## config.mk

```make
export PLATFORM = asap7
export DESIGN_NAME = im_axi_rd_bridge
export DESIGN_NICKNAME = d
export VERILOG_FILES = /design/src/rtl/im_axi_rd_pkg.sv /design/src/rtl/im_axi_rd_wdt.sv /design/src/rtl/im_axi_rd_bridge.sv
export SDC_FILE = /design/constraint.sdc
export NUM_CORES = 1
export LEC_CHECK = 0
export ABC_AREA = 0
export BUFFER_PORTS_ARGS = -buffer_cell BUFx2_ASAP7_75t_R
export CORE_ASPECT_RATIO = 2
export CORE_UTILIZATION = 45
export CORNER = BC
export CTS_BUF_LIST = BUFx4_ASAP7_75t_R BUFx8_ASAP7_75t_R BUFx16f_ASAP7_75t_R
export CTS_CLUSTER_SIZE = 10
export DETAILED_ROUTE_END_ITERATION = 10
export PLACE_DENSITY_LB_ADDON = 0.25
export REMOVE_ABC_BUFFERS = 1
export SLEW_MARGIN = 5
export SYNTH_ARGS = -nofsm -noshare
export SYNTH_HDL_FRONTEND = slang
export SYNTH_SLANG_ARGS = --single-unit
```

## constraint.sdc

```tcl
# times in ps, capacitances in fF
create_clock -name clk -period 170 [get_ports clk]
set_clock_uncertainty 20 [all_clocks]
set_input_delay 8.5 -clock clk [delete_from_list [all_inputs] [get_ports clk]]
set_output_delay 8.5 -clock clk [all_outputs]
set_load 2 [all_outputs]
```

## src/rtl/im_axi_rd_pkg.sv

```systemverilog
// Shared types and AXI read-response codes for the instruction-memory read bridge.
package im_axi_rd_pkg;

  typedef enum logic [2:0] {
    IDLE  = 3'd0,
    ADDR  = 3'd1,
    DATA  = 3'd2,
    DONE  = 3'd3,
    DRAIN = 3'd4
  } state_t;

  localparam logic [1:0] RESP_OKAY   = 2'b00;
  localparam logic [1:0] RESP_EXOKAY = 2'b01;
  localparam logic [1:0] RESP_SLVERR = 2'b10;
  localparam logic [1:0] RESP_DECERR = 2'b11;

  function automatic logic resp_is_err(input logic [1:0] resp);
    return (resp == RESP_SLVERR) || (resp == RESP_DECERR);
  endfunction

endpackage

```

## src/rtl/im_axi_rd_wdt.sv

```systemverilog
// Bus-phase watchdog: cleared when a transaction starts, counts while enabled,
// flags expiry on the LIMIT-th counted cycle.
module im_axi_rd_wdt #(
  parameter int LIMIT = 255
) (
  input  logic clk,
  input  logic rst,
  input  logic clear,
  input  logic en,
  output logic expire
);

  localparam int CW = $clog2(LIMIT + 1);

  logic [CW-1:0] cnt;

  always_ff @(posedge clk or negedge rst) begin
    if (!rst) begin
      cnt <= '0;
    end else if (clear) begin
      cnt <= '0;
    end else if (en && (cnt != CW'(LIMIT))) begin
      cnt <= cnt + 1'b1;
    end
  end

  assign expire = en && (cnt == CW'(LIMIT - 1));

endmodule

```

## src/rtl/im_axi_rd_bridge.sv

```systemverilog
// Turns I-cache refill word requests into single-beat AXI4-Lite reads.
// Optional bus watchdog with drain recovery: define IM_AXI_RD_BRIDGE_TIMEOUT_EN.
module im_axi_rd_bridge
  import im_axi_rd_pkg::*;
#(
  parameter int ADDR_W      = 32,
  parameter int DATA_W      = 32,
  parameter int TIMEOUT_CYC = 255
) (
  input  logic              clk,
  input  logic              rst,
  input  logic              im_enable,
  input  logic [ADDR_W-1:0] im_address,
  output logic              im_ready,
  output logic [DATA_W-1:0] im_rdata,
  output logic              im_err,
  output logic              busy,
  output logic [ADDR_W-1:0] araddr,
  output logic              arvalid,
  input  logic              arready,
  input  logic [DATA_W-1:0] rdata,
  input  logic [1:0]        rresp,
  input  logic              rvalid,
  output logic              rready
);

  state_t state;

  // Word alignment drops the byte offset on purpose.
  logic unused_bits;
  assign unused_bits = ^im_address[1:0];

`ifdef IM_AXI_RD_BRIDGE_TIMEOUT_EN
  logic tmo_hit;
  logic tmo_flag;

  im_axi_rd_wdt #(.LIMIT(TIMEOUT_CYC)) u_wdt (
    .clk    (clk),
    .rst    (rst),
    .clear  ((state == IDLE) && im_enable),
    .en     ((state == ADDR) || (state == DATA)),
    .expire (tmo_hit)
  );
`else
  logic unused_cfg;
  assign unused_cfg = ^TIMEOUT_CYC;
`endif

  assign busy = (state != IDLE);

  always_ff @(posedge clk or negedge rst) begin
    if (!rst) begin
      state    <= IDLE;
      arvalid  <= 1'b0;
      rready   <= 1'b0;
      im_ready <= 1'b0;
      im_err   <= 1'b0;
      araddr   <= '0;
      im_rdata <= '0;
`ifdef IM_AXI_RD_BRIDGE_TIMEOUT_EN
      tmo_flag <= 1'b0;
`endif
    end else begin
      im_ready <= 1'b0;
      case (state)
        IDLE: begin
          if (im_enable) begin
            araddr  <= {im_address[ADDR_W-1:2], 2'b00};
            arvalid <= 1'b1;
            state   <= ADDR;
          end
        end
        ADDR: begin
          if (arready) begin
            arvalid <= 1'b0;
            rready  <= 1'b1;
            state   <= DATA;
          end
`ifdef IM_AXI_RD_BRIDGE_TIMEOUT_EN
          else if (tmo_hit) begin
            // arvalid stays up: the address must still be handed over in DRAIN.
            im_rdata <= '0;
            im_err   <= 1'b1;
            im_ready <= im_enable;
            tmo_flag <= 1'b1;
            state    <= DONE;
          end
`endif
        end
        DATA: begin
          if (rvalid) begin
            rready   <= 1'b0;
            im_rdata <= rdata;
            im_err   <= resp_is_err(rresp);
            im_ready <= im_enable;
            state    <= DONE;
          end
`ifdef IM_AXI_RD_BRIDGE_TIMEOUT_EN
          else if (tmo_hit) begin
            im_rdata <= '0;
            im_err   <= 1'b1;
            im_ready <= im_enable;
            tmo_flag <= 1'b1;
            state    <= DONE;
          end
`endif
        end
        DONE: begin
`ifdef IM_AXI_RD_BRIDGE_TIMEOUT_EN
          if (tmo_flag) begin
            // Late bus handshakes may land here already; carry them into DRAIN.
            if (arvalid && arready) begin
              arvalid <= 1'b0;
              rready  <= 1'b1;
            end else if (rready && rvalid) begin
              rready <= 1'b0;
            end
            state <= DRAIN;
          end else begin
            state <= IDLE;
          end
`else
          state <= IDLE;
`endif
        end
`ifdef IM_AXI_RD_BRIDGE_TIMEOUT_EN
        DRAIN: begin
          if (arvalid) begin
            if (arready) begin
              arvalid <= 1'b0;
              rready  <= 1'b1;
            end
          end else if (rready) begin
            if (rvalid) begin
              rready   <= 1'b0;
              tmo_flag <= 1'b0;
              state    <= IDLE;
            end
          end else begin
            tmo_flag <= 1'b0;
            state    <= IDLE;
          end
        end
`endif
        default: state <= IDLE;
      endcase
    end
  end

endmodule
```

## asap7_excerpts/config.mk

```make
# Some lines of asap7/config.mk
# The design's config.mk overrides what is set with ?=.
export DONT_USE_CELLS          = *x1p*_ASAP7* *xp*_ASAP7*
export DONT_USE_CELLS          += SDF* ICG*
export IO_PLACER_H             ?= M4
export IO_PLACER_V             ?= M5
export PLACE_DENSITY ?= 0.60
export MIN_ROUTING_LAYER       ?= M2
export MIN_CLK_ROUTING_LAYER   ?= M4
export MAX_ROUTING_LAYER       ?= M7
```

## asap7_excerpts/tech.lef

```lef
# Some lines of asap7/lef/asap7_tech_1x_201209.lef
LAYER M1
  TYPE ROUTING ;
  DIRECTION VERTICAL ;
  PITCH 0.036 ;
  WIDTH 0.018 ;
END M1
LAYER M2
  TYPE ROUTING ;
  DIRECTION HORIZONTAL ;
  WIDTH 0.018 ;
  PITCH 0.045 0.036 ;
END M2
LAYER M3
  TYPE ROUTING ;
  DIRECTION VERTICAL ;
  PITCH 0.036 ;
  WIDTH 0.018 ;
END M3
LAYER M4
  TYPE ROUTING ;
  DIRECTION HORIZONTAL ;
  PITCH 0.048 ;
  WIDTH 0.024 ;
END M4
LAYER M5
  TYPE ROUTING ;
  DIRECTION VERTICAL ;
  PITCH 0.048 ;
  WIDTH 0.024 ;
END M5
LAYER M6
  TYPE ROUTING ;
  DIRECTION HORIZONTAL ;
  PITCH 0.064 ;
  WIDTH 0.032 ;
END M6
LAYER M7
  TYPE ROUTING ;
  DIRECTION VERTICAL ;
  PITCH 0.064 ;
  WIDTH 0.032 ;
  TYPE ROUTING ;
  DIRECTION VERTICAL ;
END M7
# Some lines of asap7/lef/asap7sc7p5t_28_R_1x_220121a.lef
SITE asap7sc7p5t
  CLASS CORE ;
  SIZE 0.054 BY 0.270 ;
END asap7sc7p5t
```

## asap7_excerpts/setRC.tcl

```tcl
# Some lines of asap7/setRC.tcl
# kohm/um and fF/um, for estimates until the routed wires are extracted.
set_layer_rc -layer M2 -resistance 4.62311E-02 -capacitance 1.84542E-01
set_layer_rc -layer M3 -resistance 3.63251E-02 -capacitance 1.53955E-01
set_layer_rc -layer M4 -resistance 2.03083E-02 -capacitance 1.89434E-01
set_layer_rc -layer M5 -resistance 1.93005E-02 -capacitance 1.71593E-01
set_layer_rc -layer M6 -resistance 1.18619E-02 -capacitance 1.76146E-01
set_layer_rc -layer M7 -resistance 1.25311E-02 -capacitance 1.47030E-01
set_wire_rc -signal -resistance 3.23151E-02 -capacitance 1.73323E-01
set_wire_rc -clock -resistance 5.13971E-02 -capacitance 1.44549E-01
```

## asap7_excerpts/cells.lib

```liberty
/* Excerpt of the cell library that the flow read, with its values unchanged. It holds, for a
   selection of cell families, the type with the most total area after synthesis (run 1). It also
   covers part of the worst setup path after layout (run 1). Delay tables are given for some arcs of
   that path. Where several tables fit an arc's edges, the slowest sets its delay; tables that set
   no delay on this path are left out. Units and nominal conditions, the same in each file, are
   given once. Everything else is left out. */
/* asap7/lib/NLDM/asap7sc7p5t_AO_RVT_FF_nldm_211120.lib.gz */
library (asap7sc7p5t_AO_RVT_FF_nldm_211120) {
  delay_model : table_lookup;
  capacitive_load_unit (1,ff);
  leakage_power_unit : "1pW";
  time_unit : "1ps";
  voltage_unit : "1V";
  nom_temperature : 0;
  nom_voltage : 0.77;
  operating_conditions (PVT_0P77V_0C) {
    process : 1;
    temperature : 0;
    voltage : 0.77;
  }
  cell (AO21x2_ASAP7_75t_R) {
    area : 0.10206;
    leakage_power () {
      value : 117.924;
    }
    pin (Y) {
      direction : output;
      function : "(A1 * A2) + (B)";
    }
    pin (A1) {
      direction : input;
      capacitance : 0.619635;
    }
    pin (A2) {
      direction : input;
      capacitance : 0.635558;
    }
    pin (B) {
      direction : input;
      capacitance : 0.635811;
    }
  }
}
/* asap7/lib/NLDM/asap7sc7p5t_INVBUF_RVT_FF_nldm_220122.lib.gz */
library (asap7sc7p5t_INVBUF_RVT_FF_nldm_211120) {
  lu_table_template (delay_template_7x7_x1) {
    variable_1 : input_net_transition;
    variable_2 : total_output_net_capacitance;
  }
  cell (BUFx6f_ASAP7_75t_R) {
    area : 0.1458;
    pin (Y) {
      direction : output;
      function : "A";
      timing () {
        related_pin : "A";
        timing_sense : positive_unate;
        timing_type : combinational;
        cell_fall (delay_template_7x7_x1) {
          index_1 ("5, 10, 20, 40, 80, 160, 320");
          index_2 ("2.88, 5.76, 11.52, 23.04, 46.08, 92.16, 184.32");
          values ( \
            "11.6621, 13.293, 16.0337, 20.8956, 30.1405, 48.369, 84.7359", \
            "13.3651, 14.9841, 17.745, 22.5971, 31.841, 50.0699, 86.4332", \
            "16.4406, 18.0847, 20.795, 25.6444, 34.9128, 53.1437, 89.5148", \
            "20.8547, 22.59, 25.426, 30.38, 39.6808, 57.9089, 94.2168", \
            "27.0463, 28.9333, 31.9833, 37.1106, 46.4456, 64.7215, 101.006", \
            "35.7222, 37.8226, 41.1084, 46.4533, 55.8543, 74.0139, 110.301", \
            "48.2373, 50.5824, 54.2681, 60.1279, 69.7688, 87.9994, 124.265" \
          );
        }
      }
    }
    pin (A) {
      direction : input;
      capacitance : 1.33316;
    }
  }
}
/* asap7/lib/NLDM/asap7sc7p5t_OA_RVT_FF_nldm_211120.lib.gz */
library (asap7sc7p5t_OA_RVT_FF_nldm_211120) {
  lu_table_template (delay_template_7x7_x1) {
    variable_1 : input_net_transition;
    variable_2 : total_output_net_capacitance;
  }
  cell (OA21x2_ASAP7_75t_R) {
    area : 0.10206;
    leakage_power () {
      value : 118.393;
    }
    pin (Y) {
      direction : output;
      function : "(A1 * B) + (A2 * B)";
      timing () {
        related_pin : "B";
        timing_sense : positive_unate;
        timing_type : combinational;
        when : "(A1 * A2)";
        cell_fall (delay_template_7x7_x1) {
          index_1 ("5, 10, 20, 40, 80, 160, 320");
          index_2 ("1.44, 2.88, 5.76, 11.52, 23.04, 46.08, 92.16");
          values ( \
            "12.4677, 14.5516, 18.2006, 25.0519, 38.4863, 65.2578, 118.72", \
            "14.1352, 16.1933, 19.8461, 26.6951, 40.1495, 66.942, 120.383", \
            "17.1927, 19.2881, 22.9558, 29.818, 43.2566, 70.0209, 123.483", \
            "21.7549, 23.9414, 27.7033, 34.6294, 48.0322, 74.7743, 128.237", \
            "28.1035, 30.4625, 34.3515, 41.3422, 54.7656, 81.5446, 135.04", \
            "36.816, 39.4501, 43.5654, 50.6303, 64.0401, 90.7739, 144.264", \
            "49.3379, 52.345, 56.8778, 64.3144, 77.808, 104.664, 157.966" \
          );
        }
      }
    }
    pin (A1) {
      direction : input;
      capacitance : 0.618357;
    }
    pin (A2) {
      direction : input;
      capacitance : 0.64849;
    }
    pin (B) {
      direction : input;
      capacitance : 0.636321;
    }
  }
}
/* asap7/lib/NLDM/asap7sc7p5t_SEQ_RVT_FF_nldm_220123.lib */
library (asap7sc7p5t_SEQ_RVT_FF_nldm_220123) {
  lu_table_template (delay_template_7x7) {
    variable_1 : input_net_transition;
    variable_2 : total_output_net_capacitance;
  }
  cell (DFFASRHQNx1_ASAP7_75t_R) {
    area : 0.37908;
    leakage_power () {
      value : 190.671;
    }
    pin (QN) {
      direction : output;
      function : "IQN";
      timing () {
        related_pin : "CLK";
        timing_sense : non_unate;
        timing_type : rising_edge;
        cell_fall (delay_template_7x7) {
          index_1 ("5, 10, 20, 40, 80, 160, 320");
          index_2 ("0.72, 1.44, 2.88, 5.76, 11.52, 23.04, 46.08");
          values ( \
            "36.5224, 40.4407, 46.7566, 56.3899, 71.9257, 99.6584, 153.253", \
            "38.0546, 41.9779, 48.2945, 57.9249, 73.4601, 101.169, 154.744", \
            "40.8568, 44.7739, 51.0991, 60.73, 76.2625, 103.966, 157.508", \
            "45.0069, 48.9207, 55.2367, 64.8754, 80.4174, 108.155, 161.747", \
            "50.5199, 54.4289, 60.7485, 70.3828, 85.9414, 113.695, 167.257", \
            "57.7569, 61.6462, 67.9493, 77.5765, 93.1119, 120.851, 174.49", \
            "66.8251, 70.6945, 76.9778, 86.5942, 102.135, 129.85, 183.41" \
          );
        }
      }
    }
    pin (CLK) {
      direction : input;
      capacitance : 0.503152;
    }
    pin (D) {
      direction : input;
      capacitance : 0.623429;
    }
    pin (RESETN) {
      direction : input;
      capacitance : 0.802909;
    }
    pin (SETN) {
      direction : input;
      capacitance : 1.16446;
    }
    ff (IQN,IQNN) {
      clear : "!SETN";
      clocked_on : "CLK";
      next_state : "!D";
      preset : "!RESETN";
    }
  }
}
```

Yosys cells after proc, flatten, opt, wreduce, memory -nomap -nowiden
Cells that the tools add are included.
{"block": "classes", "reduce_logical": 10, "eq_ne": 7, "n_mux": 12}
{"operator": "3-bit 2-to-1 mux", "count": 3}
{"operator": "3-bit case mux with 3 select lines", "count": 1}
{"operator": "3-bit AND reduction", "count": 3}
{"operator": "1-bit 2-to-1 mux", "count": 6}
{"operator": "2-bit != test (second input constant)", "count": 3}
{"operator": "2-bit == test (second input constant)", "count": 2}
{"operator": "1-bit case mux with 2 select lines", "count": 2}
{"operator": "2-bit AND reduction", "count": 2}
{"operator": "2-bit nonzero test", "count": 2}
{"operator": "3-bit by 1-bit == test with 1-bit output (second input constant)", "count": 1}
{"operator": "3-bit by 2-bit == test with 1-bit output (second input constant)", "count": 1}
{"operator": "3-bit zero test", "count": 1}
{"operator": "3-bit nonzero test", "count": 1}
{"operator": "1-bit logical OR", "count": 1}
{"block": "word_totals", "wordCells": 36, "output_inout_bits": 69, "regBits": 69, "inputBits": 71}

Depth between registers and ports, before layout
Gate-level depths: netlist (run 1).
{"block": "logic_depth", "word_depth": 3, "ltp_mapped": 6, "ltp_nobuf": 3}

Worst setup path before layout (run 1)
OpenSTA, ideal clock, no wires.
{"block": "synth_path", "path_kind": "flip-flop to flip-flop", "from": "reg state[0]", "to": "reg im_rdata[22]", "setup_slack_ps": 2.0, "path_stages_with_launch": 5, "path_buffers": 1, "synth_period_minus_slack_ps": 168.0, "t_arrival_ps": 133.3, "path_cell_list": "DFFASRHQNx1 NAND2x2 BUFx2 OR3x1 OA21x2"}
{"block": "synth_between", "elab_chain_cells": 2}
{"element": "start, declared", "line_no": "im_axi_rd_bridge.sv:27", "rtl": "state_t state;"}
{"element": "start signal, assigned", "line_no": "im_axi_rd_bridge.sv:53", "rtl": "state <= IDLE;"}
{"element": "start signal, assigned", "line_no": "im_axi_rd_bridge.sv:70", "rtl": "state <= ADDR;"}
{"element": "start signal, assigned", "line_no": "im_axi_rd_bridge.sv:77", "rtl": "state <= DATA;"}
{"element": "3-bit by 2-bit == test with 1-bit output", "line_no": "im_axi_rd_bridge.sv:65", "rtl": "case (state)"}
{"element": "2-bit AND reduction (no source line)"}
{"element": "end signal, assigned", "line_no": "im_axi_rd_bridge.sv:93", "rtl": "im_rdata <= rdata;"}
{"element": "end, declared", "line_no": "im_axi_rd_bridge.sv:15", "rtl": "output logic [DATA_W-1:0] im_rdata,"}
Every way passes these cells.
A chain may end at the register's enable or synchronous reset.

Worst setup path in the final report (run 1)
{"block": "layout_path", "from": "reg state[1]", "to": "reg im_rdata[2]"}
Same word-level chain as after synthesis.

Cells and area after synthesis (run 1), for the excerpt's cell types
{"lib_cell": "DFFASRHQNx1", "count": 68, "area_um2": 25.777}
{"lib_cell": "OA21x2", "count": 33, "area_um2": 3.368}
{"lib_cell": "AO21x2", "count": 30, "area_um2": 3.062}
{"lib_cell": "BUFx6f", "count": 2, "area_um2": 0.292}
{"lib_cell": "other types (19)", "count": 166, "area_um2": 12.233}
{"lib_cell": "all cells", "count": 299, "area_um2": 44.731}

Worst setup path after layout (run 1), arc by arc
Extracted parasitics: loads include the wires, and delays are computed at the effective capacitance, not at the whole load.
{"block": "layout_path_start", "path_kind": "flip-flop to flip-flop", "launch_clock_arrival_ps": 45.7}
{"lib_cell": "DFFASRHQNx1", "pins": "CLK to QN", "edge_in_out": "rise to fall", "wire_delay_in_ps": 0.0, "in_slew_ps": 16.3, "fanout": 2, "load_cap_fF": 2.18, "cell_delay_ps": 46.9}
{"lib_cell": "BUFx6f", "pins": "A to Y", "edge_in_out": "fall to fall", "wire_delay_in_ps": 0.3, "in_slew_ps": 23.7, "fanout": 5, "load_cap_fF": 5.87, "cell_delay_ps": 18.8}
{"lib_cell": "BUFx6f", "pins": "A to Y", "edge_in_out": "fall to fall", "wire_delay_in_ps": 0.6, "in_slew_ps": 9.3, "fanout": 2, "load_cap_fF": 3.70, "cell_delay_ps": 13.4}
{"lib_cell": "BUFx12f", "pins": "A to Y", "edge_in_out": "fall to fall", "wire_delay_in_ps": 0.5, "in_slew_ps": 7.0, "fanout": 27, "load_cap_fF": 23.32, "cell_delay_ps": 14.6}
{"lib_cell": "OR3x1", "pins": "A to Y", "edge_in_out": "fall to fall", "wire_delay_in_ps": 9.7, "in_slew_ps": 33.5, "fanout": 1, "load_cap_fF": 1.13, "cell_delay_ps": 26.5}
{"lib_cell": "OA21x2", "pins": "B to Y", "edge_in_out": "fall to fall", "wire_delay_in_ps": 0.1, "in_slew_ps": 11.1, "fanout": 1, "load_cap_fF": 0.86, "cell_delay_ps": 13.6}
{"block": "layout_path_end", "t_arrival_ps": 190.7, "required_time_ps": 192.8, "setup_slack_ps": 2.0}

==> qor.log, run 1 <==
INFO  sta            finalHoldViolations=0
INFO  routing        initialDrtViolationCount=36
INFO  logic_synthesis yosys.area.top_type=DFFASRHQNx1_ASAP7_75t_R
INFO  logic_synthesis synth.top_cells.by_area=DFFASRHQNx1_ASAP7_75t_R 58%, OA21x2_ASAP7_75t_R 7.5%, AO21x2_ASAP7_75t_R 6.8%
INFO  routing        via_per_inst=5.37
INFO  setup_path     timing.critical_path.from_type=register
INFO  floorplanning  floorplan.die.height=16.1um
INFO  grt            grt_max_degree=69
INFO  routing        drc=0
INFO  sta            worstMarginPinSlew=238ps
INFO  routing        wl_per_cell=1.56um
INFO  placed_design  port_buffers=134
INFO  finish         final_util=82.2%
INFO  grt            grt_pass1_wl=1.81mm
INFO  finish         area_delta_synth_final=77.7%
INFO  setup_path     critPathSlowestCell=DFFASRHQNx1_ASAP7_75t_R
INFO  placed_design  dp.final_hpwl=751um
INFO  setup_path     critPathKind=reg -> reg
INFO  clock_tree     cts_sinks=68
INFO  logic_synthesis synth_largest_type_area_fraction=57.6%
INFO  logic_synthesis avgSynthCellArea=0.150um^2
INFO  clock_tree     cts_buffers=9
INFO  sta            slew_headroom=25.5%
INFO  placed_design  place_congestion=0.560
INFO  grt            number_of_global_route_vias_before_repair=4108
INFO  finish         nFillCells=376
INFO  sta            final-max-slew-violation-count=0
INFO  sta            rsz_0062_raised_after_global_routing=true
INFO  clock_tree     clock-root-buffer=BUFx4_ASAP7_75t_R
INFO  job            maxCapViolCount=0
INFO  logic_synthesis netlist_area=44.7um^2
INFO  setup_path     path_max_fanout=27
INFO  sta            tns=0ps
INFO  sta            worst_slack=2.01ps
INFO  power          power_density=42800nW/um^2
INFO  clock_tree     path_clk_slew=17ps
INFO  sta            finalWorstPathRequiredPeriod=168ps
INFO  finish         drive_gt1_share=63.1%
INFO  setup_path     worst-endpoint-arrival=191ps
INFO  logic_synthesis synth_warnings=1
INFO  setup_path     worst_setup_path_end_kind=register
INFO  routing        totalWireLength=1.34mm
INFO  routing        dr.pass1.iters=4
INFO  logic_synthesis synth.distinct_cells=23
INFO  logic_synthesis ys_seq_area_share=57.6%
INFO  hold_path      hold_path.class=in -> reg
INFO  floorplanning  i_o_pins=140
INFO  finish         layout.nets=819
INFO  grt            grt.total_usage=9.82%
INFO  outcome        status=finished clean
INFO  finish         mostFrequentLayoutCell=BUFx2_ASAP7_75t_R
INFO  logic_synthesis synth_cells=299
INFO  finish         diodes=0
INFO  sta            finalSetupViolations=0
INFO  floorplanning  rows=51
INFO  setup_path     worstPathRequired=193ps
INFO  placed_design  detailedPlace.worstSlack=-0.239ps
INFO  setup_path     ff2ff_setup_slack=2ps
INFO  grt            grt-ovfl-total=0
INFO  setup_path     cell_with_the_most_instances_on_the_worst_path=BUFx6f_ASAP7_75t_R
INFO  floorplanning  core_area=96.7um^2
INFO  logic_synthesis postSynthRegisterBits=68
INFO  sta            max_freq=5950MHz
INFO  clock_tree     cts_tree=done
INFO  setup_path     critical_path_cell_sequence=BUFx6f -> BUFx6f -> BUFx12f -> OR3x1 -> OA21x2
INFO  floorplanning  die_area=146um^2
INFO  finish         layout_common_cells=369 x BUFx2_ASAP7_75t_R, 68 x DFFASRHQNx1_ASAP7_75t_R, 68 x TIEHIx1_ASAP7_75t_R, 67 x INVx1_ASAP7_75t_R
INFO  routing        detail-route-antenna-nets=0
INFO  floorplanning  die-width=9.05um
INFO  setup_path     crit_path_max_incr_delay=47ps
INFO  clock_tree     cts.htree.levels=3
INFO  power          p_leak=38.4nW
INFO  floorplanning  initial_utilization=46.3%
INFO  power          vdd.ir_drop.worst=10.5mV
INFO  clock_tree     clock_network_latency_to_the_later_pin_of_the_worst_skew_pair=46ps
INFO  routing        num_vias=4590
INFO  sta            layout_worst_path_cycle_share=98.8%
INFO  clock_tree     ctsLongestPathBuffers=2
-- per-layer routing --
| metal | wire, um | vias up | GRT usage, % |
|---|---|---|---|
| M1 | - | 1745 | - |
| M2 | 370 | 2402 | 17.2 |
| M3 | 748 | 344 | 21.6 |
| M4 | 125 | 99 | 3.80 |
| M5 | 92 | 0 | 5.23 |
| M6 | 0 | 0 | 0 |
| M7 | 0 | - | 0 |
-- final cells by class --
cell class	instances	area [um^2]	area share (%)
multi-input cells	142	13.7	17.3
well taps	102	2.97	3.74
repair buffers	390	29.5	37.1
inverters	67	2.93	3.69
clock inverters	5	0.321	0.403
flip-flops and latches	68	25.8	32.4
clock buffers	11	1.20	1.50
tie cells	70	3.06	3.85
-- kinds of logic (layout without fill, tap and decap cells) --
logic type	count (synthesis)	after routing	share of synthesized area, %
AO/OA/AOI/OAI	68	68	15.7
buffers and inverters	87	473	11.5
flip-flops	68	68	57.6
other	2	70	0.196
AND/OR/NAND/NOR	74	74	15.0
-- what timing repair did --
action / CTS / global route
gates resized for setup: 0 / 3
hold buffers: 124 / 112
setup buffers: 3 / 3
setup endpoints to repair: 23 / 64
pin swaps: 3 / 0
hold endpoints to repair: 136 / 66
-- power by group --
part           internal, mW  switching (mW)  total (mW)
Clock                 0.178           0.212       0.390
Combinational         0.948           0.845        1.79
Sequential             1.05           0.167        1.22
-- worst paths after layout --
kind                                start  cells after the start     endpoint
max reg2reg                      state[1]                      5  im_rdata[2]
max                              state[1]                      5  im_rdata[2]
min                        im_address[25]                      6   araddr[25]
max in group asynchronous             rst                      5  im_rdata[3]
min reg2reg                        rready                      1       rready
min in group asynchronous             rst                      5  im_rdata[2]
-- synth_stat cells --
library cell and n:
NAND2x2_ASAP7_75t_R 1, AND3x4_ASAP7_75t_R 1, AND2x2_ASAP7_75t_R 1, OR2x2_ASAP7_75t_R 2, OR3x1_ASAP7_75t_R 33, BUFx2_ASAP7_75t_R 12, AO21x2_ASAP7_75t_R 30, OA21x2_ASAP7_75t_R 33
AOI22x1_ASAP7_75t_R 1, NOR2x2_ASAP7_75t_R 1, BUFx6f_ASAP7_75t_R 2, BUFx12f_ASAP7_75t_R 3, DFFASRHQNx1_ASAP7_75t_R 68, TIEHIx1_ASAP7_75t_R 1, AND3x1_ASAP7_75t_R 1, INVx1_ASAP7_75t_R 67
TIELOx1_ASAP7_75t_R 1, AOI21x1_ASAP7_75t_R 2, NOR2x1_ASAP7_75t_R 31, AO32x1_ASAP7_75t_R 1, AO21x1_ASAP7_75t_R 1, BUFx3_ASAP7_75t_R 3, NAND2x1_ASAP7_75t_R 3
-- flip-flops by register name, indices dropped and copies added (netlist names) --
register / count
im_err: 1
araddr: 30
im_ready: 1
state: 2
im_rdata: 32
arvalid: 1
rready: 1
-- worst max-delay path: cells and delay by family, from the launching register on --
kind                   cells  cell delay (ps)
AND/OR/NAND/NOR            1               27
AO/OA/AOI/OAI              1               14
flip-flops                 1               47
buffers and inverters      3               47
-- metrics by stage --
| stage | total power, mW | hold slack, ps | instances | area, um^2 |
|---|---|---|---|---|
| after CTS | 3.27 | -29.8 | 740 | 70.8 |
| after global routing | 3.50 | 0.904 | 855 | 79.5 |
| after global placement | 2.77 | 4.64 | 597 | 60.0 |
| final | 3.40 | 3.28 | 855 | 79.5 |
| after detailed placement | 2.79 | 5.16 | 597 | 60.0 |
| after floorplan | 2.23 | -28.4 | 347 | 45.5 |
No activity file was read; power rests on OpenSTA's default activity.
==> run 2, diff against run 1 <==
- CORE_UTILIZATION: 45 -> 50
- clock period: 170 -> 200 ps (I/O delays scaled with it)
==> run 2 against run 1 <==
Combinational power is 9% lower. Total power is 13% lower. Clock-buffer cell count decreased by 1. Critical path type unchanged. Highest routed layer is now M7. Sequential share of layout area increased by 0.56 points. Register-to-register slack improved by 8 ps. Global-route usage is 0.67 points higher. Routed wire length grew 5.9%. Die area fell by 8.3%. Maximum frequency fell by 12%. First-iteration DRC count grew 89%.
==> qor.log, run 2 (synthesis results as in run 1) <==
INFO  clock_tree     path_clk_slew=16ps [-2 ps]
INFO  finish         nFillCells=278 [-26%]
INFO  finish         finish.instance_area=78.2um^2 [-1.7%]
INFO  routing        num_vias=4620 [+0.65%]
INFO  sta            final-max-slew-violation-count=0 [unchanged]
INFO  clock_tree     cts_tree=done
INFO  power          power_density=37900nW/um^2 [-11%]
INFO  setup_path     worstPathRequired=212ps [+19 ps]
INFO  grt            grt-ovfl-total=0 [unchanged]
INFO  sta            rsz_0062_raised_after_global_routing=false
INFO  placed_design  dpl.cell_count=589 [-1.3%]
INFO  placed_design  place_congestion=0.558 [-0.45%]
INFO  floorplanning  rows=49 [-3.9%]
INFO  floorplanning  die_area=134um^2 [-8.3%]
INFO  grt            grt.total_usage=10.5% [+0.67 points]
INFO  setup_path     timing.critical_path.from_type=register
INFO  sta            max_freq=5270MHz [-12%]
INFO  clock_tree     cts_buffers=9 [unchanged]
INFO  setup_path     worst-endpoint-arrival=202ps [+11 ps]
INFO  clock_tree     cts_sinks=68 [unchanged]
INFO  routing        totalWireLength=1.42mm [+5.9%]
INFO  routing        via_per_inst=5.49 [+2.3%]
INFO  routing        wl_per_cell=1.68um [+7.7%]
INFO  power          vdd.ir_drop.worst=9.05mV [-13%]
INFO  power          finalPower=2.96mW [-13%]
INFO  placed_design  dp.final_hpwl=722um [-3.8%]
INFO  routing        detail-route-antenna-nets=0 [unchanged]
INFO  finish         multi_input_area=13.7um^2 [unchanged]
INFO  placed_design  placed_cell_area=59.5um^2 [-0.88%]
INFO  grt            number_of_global_route_vias_before_repair=3967 [-3.4%]
INFO  placed_design  port_buffers=134 [unchanged]
INFO  clock_tree     cts.htree.levels=3 [unchanged]
INFO  sta            layout_worst_path_cycle_share=94.9% [-3.9 points]
INFO  finish         area_delta_synth_final=74.7%
INFO  routing        dr.pass1.iters=4 [unchanged]
INFO  setup_path     worst_setup_path_end_kind=register
INFO  routing        drc=0 [unchanged]
INFO  clock_tree     clock_network_latency_to_the_later_pin_of_the_worst_skew_pair=45ps [about the same]
INFO  routing        initialDrtViolationCount=68 [+89%]
INFO  finish         final_cells=841 [-1.6%]
INFO  clock_tree     clock-root-buffer=BUFx4_ASAP7_75t_R
INFO  sta            worstMarginPinSlew=250ps [+11.4 ps]
INFO  sta            finalWorstPathRequiredPeriod=190ps [+21.9 ps]
INFO  finish         top_register=im_rdata
INFO  finish         mostFrequentLayoutCell=BUFx2_ASAP7_75t_R
INFO  outcome        status=finished clean
INFO  floorplanning  die-width=8.69um [-4.0%]
INFO  setup_path     critPathKind=reg -> reg
INFO  clock_tree     ctsLongestPathBuffers=2 [unchanged]
INFO  finish         final-seq-area=25.8um^2 [unchanged]
INFO  floorplanning  floorplan.die.height=15.4um [-4.5%]
INFO  hold_path      hold_path.class=in -> reg
INFO  finish         layout.nets=814 [-0.61%]
INFO  sta            finalSetupViolations=0 [unchanged]
INFO  finish         max_ffs_per_register=32 [unchanged]
INFO  floorplanning  initial_utilization=50.9% [+4.6 points]
INFO  power          p_leak=38.9nW [+1.1%]
INFO  finish         diodes=0 [unchanged]
INFO  sta            tns=0ps [unchanged]
INFO  finish         final_util=88.9% [+6.7 points]
INFO  finish         drive_gt1_share=62.6% [-0.50 points]
INFO  setup_path     path_max_fanout=29 [+7.4%]
INFO  grt            grt_pass1_wl=1.76mm [-2.9%]
INFO  grt            grt_max_degree=69 [unchanged]
INFO  finish         layout_common_cells=371 x BUFx2_ASAP7_75t_R, 68 x DFFASRHQNx1_ASAP7_75t_R, 68 x TIEHIx1_ASAP7_75t_R, 67 x INVx1_ASAP7_75t_R
INFO  sta            slew_headroom=21.9% [-3.6 points]
INFO  job            maxCapViolCount=0 [unchanged]
INFO  floorplanning  core_area=87.9um^2 [-9.1%]
INFO  floorplanning  i_o_pins=140 [unchanged]
INFO  sta            finalHoldViolations=0 [unchanged]
INFO  finish         layout_top_registers=im_rdata x32, araddr x30, state x2
-- run 2: cell count changes in the layout (fill, tap and decap cells not counted) --
cell | previous run | this run
BUFx6f_ASAP7_75t_R | 10 | 8
INVx2_ASAP7_75t_R | 3 | 1
BUFx2_ASAP7_75t_R | 369 | 371
BUFx4f_ASAP7_75t_R | 1 | 0
BUFx3_ASAP7_75t_R | 9 | 6
BUFx12f_ASAP7_75t_R | 1 | 0
BUFx8_ASAP7_75t_R | 1 | 0
INVx3_ASAP7_75t_R | 2 | 0
-- run 2: path summary, 6_finish.rpt --
path,end,slack [ps],start,cells after the start
worst max register to register,im_rdata[23],10,state[0],6
worst min-delay path,araddr[21],6,im_address[21],6
worst min register to register,im_rdata[15],30,im_rdata[15],2
min in group asynchronous,araddr[4],22,rst,5
max in group asynchronous,araddr[31],75,rst,5
worst max-delay path,im_rdata[23],10,state[0],6
-- run 2: metrics by stage --
stage | hold WS, ps | worst slack [ps]
2_1_floorplan | -26.9 | -61.1
3_3_place_gp | 6.86 | 22.5
3_5_place_dp | 6.95 | 20.5
4_1_cts | -28.6 | 5.82
5_1_grt | 3.70 | 7.37
6_report | 5.93 | 10.1
-- run 2: area by class of cell --
cell class | count | area share, %
tie | 70 | 3.92
clock buffer | 10 | 1.31
sequential | 68 | 33.0
clock inverter | 1 | 0.0746
inverter | 67 | 3.75
tap | 98 | 3.66
multi-input combinational | 142 | 17.6
timing repair buffer | 385 | 36.8
-- run 2: repair_timing --
item,in CTS,in global routing
hold buffers,122,115
resized for setup,0,0
endpoints found under the setup margin,0,12
endpoints found under the hold margin,136,59
setup buffers,0,4
-- run 2: critical path, cell delays in order (launching register included) --
cell and delay, ps:
DFFASRHQNx1_ASAP7_75t_R 46, BUFx3_ASAP7_75t_R 20, NAND2x2_ASAP7_75t_R 12, BUFx6f_ASAP7_75t_R 18, OR3x1_ASAP7_75t_R 19, BUFx2_ASAP7_75t_R 13
OA21x2_ASAP7_75t_R 15
-- run 2: routing by layer --
layer / wire, um / GRT usage [%]
M2: 392 / 18.3
M3: 785 / 23.3
M4: 135 / 4.01
M5: 100 / 5.61
M6: 1 / 0
M7: 1 / 0
-- run 2: power breakdown --
| group | switching (mW) | total, mW | internal (mW) | leakage (nW) |
|---|---|---|---|---|
| Sequential | 0.147 | 1.04 | 0.895 | 8.05 |
| Combinational | 0.754 | 1.63 | 0.880 | 30.0 |
| Clock | 0.162 | 0.283 | 0.121 | 0.794 |
==> run 3, diff against run 2 <==
- CELL_PAD_IN_SITES_DETAIL_PLACEMENT: default -> 0
- CELL_PAD_IN_SITES_GLOBAL_PLACEMENT: default -> 2
- CORE_UTILIZATION: 50 -> 34
==> run 3 against run 2 <==
Sequential power about the same. Setup slack worse by 1.6 ps. Final area increased by 0.56%. Global-route usage fell by 3.2 points. Non-clock buffer count decreased by 6. Maximum frequency fell by 0.85%. Critical path type unchanged. Combinational power decreased by 5%. Core utilization down 28 points. Hold slack worse by 1.2 ps. Cell count rose by 2.1%. Register-to-register slack got worse by 2 ps. Routed wire length decreased by 20%.
==> qor.log, run 3 (synthesis results as in run 1) <==
INFO  outcome        status=finished clean
INFO  finish         final_util=61.3% [-28 points]
INFO  setup_path     crit_path_max_incr_delay=57ps [+11 ps]
INFO  setup_path     cp.depth=5 [-1]
INFO  floorplanning  core_area=128um^2 [+46%]
INFO  clock_tree     path_clk_slew=17ps [about the same]
INFO  setup_path     timing.critical_path.from_type=register
INFO  finish         layout_common_cells=372 x BUFx2_ASAP7_75t_R, 68 x DFFASRHQNx1_ASAP7_75t_R, 68 x TIEHIx1_ASAP7_75t_R, 67 x INVx1_ASAP7_75t_R
INFO  finish         mostFrequentLayoutCell=BUFx2_ASAP7_75t_R
INFO  setup_path     worstPathRequired=212ps [about the same]
INFO  clock_tree     cts.htree.levels=3 [unchanged]
INFO  sta            finalHoldViolations=0 [unchanged]
INFO  power          switching_power=1.01mW [-5.3%]
INFO  floorplanning  die-width=10.1um [+16%]
INFO  power          pwr-share-seq=35.2% [about the same]
INFO  sta            finalWorstPathRequiredPeriod=191ps [+1.62 ps]
INFO  setup_path     regToRegStartpoint=state[0]
INFO  finish         diodes=0 [unchanged]
INFO  sta            final-max-slew-violation-count=0 [unchanged]
INFO  power          power_density=37300nW/um^2 [-1.4%]
INFO  power          finalPower=2.93mW [-0.88%]
INFO  power          intPower=1.93mW [+1.6%]
INFO  clock_tree     cts_sinks=68 [unchanged]
INFO  sta            layout_worst_path_cycle_share=95.7% [+0.81 points]
INFO  setup_path     r2r_end=im_rdata[19]
INFO  clock_tree     cts_buffers=9 [unchanged]
INFO  clock_tree     post_cts.repair.setup_buffers=0 [unchanged]
INFO  sta            rsz_0062_raised_after_global_routing=false
INFO  setup_path     critPathSlowestCell=DFFASRHQNx1_ASAP7_75t_R
INFO  routing        num_vias=4227 [-8.5%]
INFO  grt            grt.total_usage=7.30% [-3.2 points]
INFO  finish         final_cells=859 [+2.1%]
INFO  setup_path     beginning_of_the_critical_path=state[0]
INFO  setup_path     timing.critical_path.buf_inv=2 [-1]
INFO  power          combinationalPowerShare=52.9% [-2.3 points]
INFO  routing        via_per_inst=4.92 [-10%]
INFO  clock_tree     clock_network_latency_to_the_later_pin_of_the_worst_skew_pair=46ps [about the same]
INFO  grt            grt-ovfl-total=0 [unchanged]
INFO  clock_tree     clock-root-buffer=BUFx4_ASAP7_75t_R
INFO  floorplanning  die_area=184um^2 [+38%]
INFO  power          swShare=34.3% [-1.6 points]
INFO  placed_design  dpl.cell_count=606 [+2.9%]
INFO  power          power.clock.fraction=11.9% [+2.3 points]
INFO  finish         max_ffs_per_register=32 [unchanged]
INFO  routing        initialDrtViolationCount=64 [-5.9%]
INFO  floorplanning  rows=59 [+20%]
INFO  hold_path      hold_path_depth=6 [unchanged]
INFO  sta            worstMarginPinSlew=233ps [-17.3 ps]
INFO  placed_design  place_congestion=0.527 [-5.5%]
INFO  setup_path     worst_setup_path_end_kind=register
INFO  finish         area_delta_synth_final=75.7%
INFO  clock_tree     postCtsResizedCells=0 [unchanged]
INFO  finish         nFillCells=769 [+180%]
INFO  grt            grt_pass1_wl=1.71mm [-3.1%]
INFO  grt            number_of_global_route_vias_before_repair=3989 [+0.55%]
INFO  routing        dr.pass1.iters=3 [-1]
INFO  finish         layout_top_registers=im_rdata x32, araddr x30, state x2
INFO  routing        wl_per_cell=1.32um [-22%]
INFO  sta            max_freq=5220MHz [-0.85%]
INFO  power          p_leak=38.6nW [-0.68%]
INFO  power          vdd.ir_drop.worst=7.35mV [-19%]
INFO  sta            tns=0ps [unchanged]
INFO  routing        detail-route-antenna-nets=0 [unchanged]
INFO  setup_path     ff2ff_setup_slack=9ps [-2 ps]
INFO  finish         drive_gt1_share=62.5% [-0.10 points]
INFO  sta            finalSetupViolations=0 [unchanged]
INFO  floorplanning  initial_utilization=34.9% [-16 points]
INFO  setup_path     critical_path.endpoint=im_rdata[19]
INFO  job            maxCapViolCount=0 [unchanged]
INFO  routing        totalWireLength=1.13mm [-20%]
INFO  setup_path     critPathKind=reg -> reg
INFO  finish         layout.nets=808 [-0.74%]
INFO  sta            slew_headroom=27.3% [+5.4 points]
INFO  finish         top_register=im_rdata
INFO  routing        drc=0 [unchanged]
INFO  setup_path     worst-endpoint-arrival=203ps [about the same]
INFO  floorplanning  floorplan.die.height=18.2um [+18%]
INFO  floorplanning  i_o_pins=140 [unchanged]
INFO  placed_design  port_buffers=134 [unchanged]
INFO  placed_design  dp.final_hpwl=717um [-0.68%]
INFO  hold_path      hold_path.class=in -> reg
INFO  setup_path     r2r_cells=5 [-1]
INFO  setup_path     critical_path_cell_sequence=NAND2x2 -> BUFx6f -> OR3x1 -> BUFx2 -> OA21x2
INFO  clock_tree     cts_tree=done
INFO  setup_path     path_max_fanout=34 [+17%]
INFO  clock_tree     ctsLongestPathBuffers=2 [unchanged]
INFO  setup_path     critical_path.top_delay_family=flip-flops
INFO  grt            grt_max_degree=69 [unchanged]
## run 3: cell types whose count changed in the layout (fill, tap and decap cells not counted)
cell / before / now
BUFx4_ASAP7_75t_R: 10 / 11
BUFx3_ASAP7_75t_R: 6 / 1
BUFx8_ASAP7_75t_R: 0 / 2
INVx2_ASAP7_75t_R: 1 / 2
BUFx6f_ASAP7_75t_R: 8 / 6
BUFx2_ASAP7_75t_R: 371 / 372
## run 3: area by class of cell
class	count	area [um^2]	share of cell area, %
timing repair buffer	379	28.1	35.7
sequential	68	25.8	32.8
multi-input combinational	142	13.7	17.5
tap	118	3.44	4.38
tie	70	3.06	3.90
inverter	67	2.93	3.73
clock buffer	13	1.47	1.87
clock inverter	2	0.117	0.148
## run 3: per-stage QoR
step / hold WS, ps / area (um^2) / setup WS (ps)
2_1_floorplan: -26.9 / 45.5 / -61.1
3_3_place_gp: 6.59 / 59.7 / 26.1
3_5_place_dp: 7.03 / 59.7 / 24.2
4_1_cts: -30.2 / 70.4 / 8.13
5_1_grt: 2.94 / 78.6 / 2.79
6_report: 4.71 / 78.6 / 8.51
## run 3: power by group through the flow
stage,Sequential (mW),Combinational (mW),Clock [mW]
after floorplan,1.07,0.831,0
after global placement,1.04,1.29,0
after detailed placement,1.04,1.29,0
after CTS,1.03,1.50,0.358
after global routing,1.05,1.63,0.368
final,1.03,1.55,0.350
## run 3: routing by layer
layer / track usage (%) / routed length, um
M2: 12.6 / 370
M3: 15.8 / 607
M4: 3.03 / 92
M5: 4.20 / 62
M6: 0 / 0
M7: 0 / 0
## run 3: worst min-delay path by stage
| stage | from | endpoint | slack (ps) |
|---|---|---|---|
| after global placement | rvalid | state[0] | 7 |
| after detailed placement | im_address[22] | araddr[22] | 7 |
| final | im_address[9] | araddr[9] | 5 |
| after floorplan | rst | araddr[10] | -27 |
| after CTS | rdata[8] | im_rdata[8] | -30 |
| after global routing | im_address[9] | araddr[9] | 3 |
## run 3: repair_timing
action	CTS	global route
hold buffers	126	112
hold endpoints to repair	136	58
setup endpoints to repair	0	0
## run 3: worst min-delay path, delay by kind of cell
family / cells / cell delay (ps)
buffers and inverters: 5 / 58
AO/OA/AOI/OAI: 1 / 16
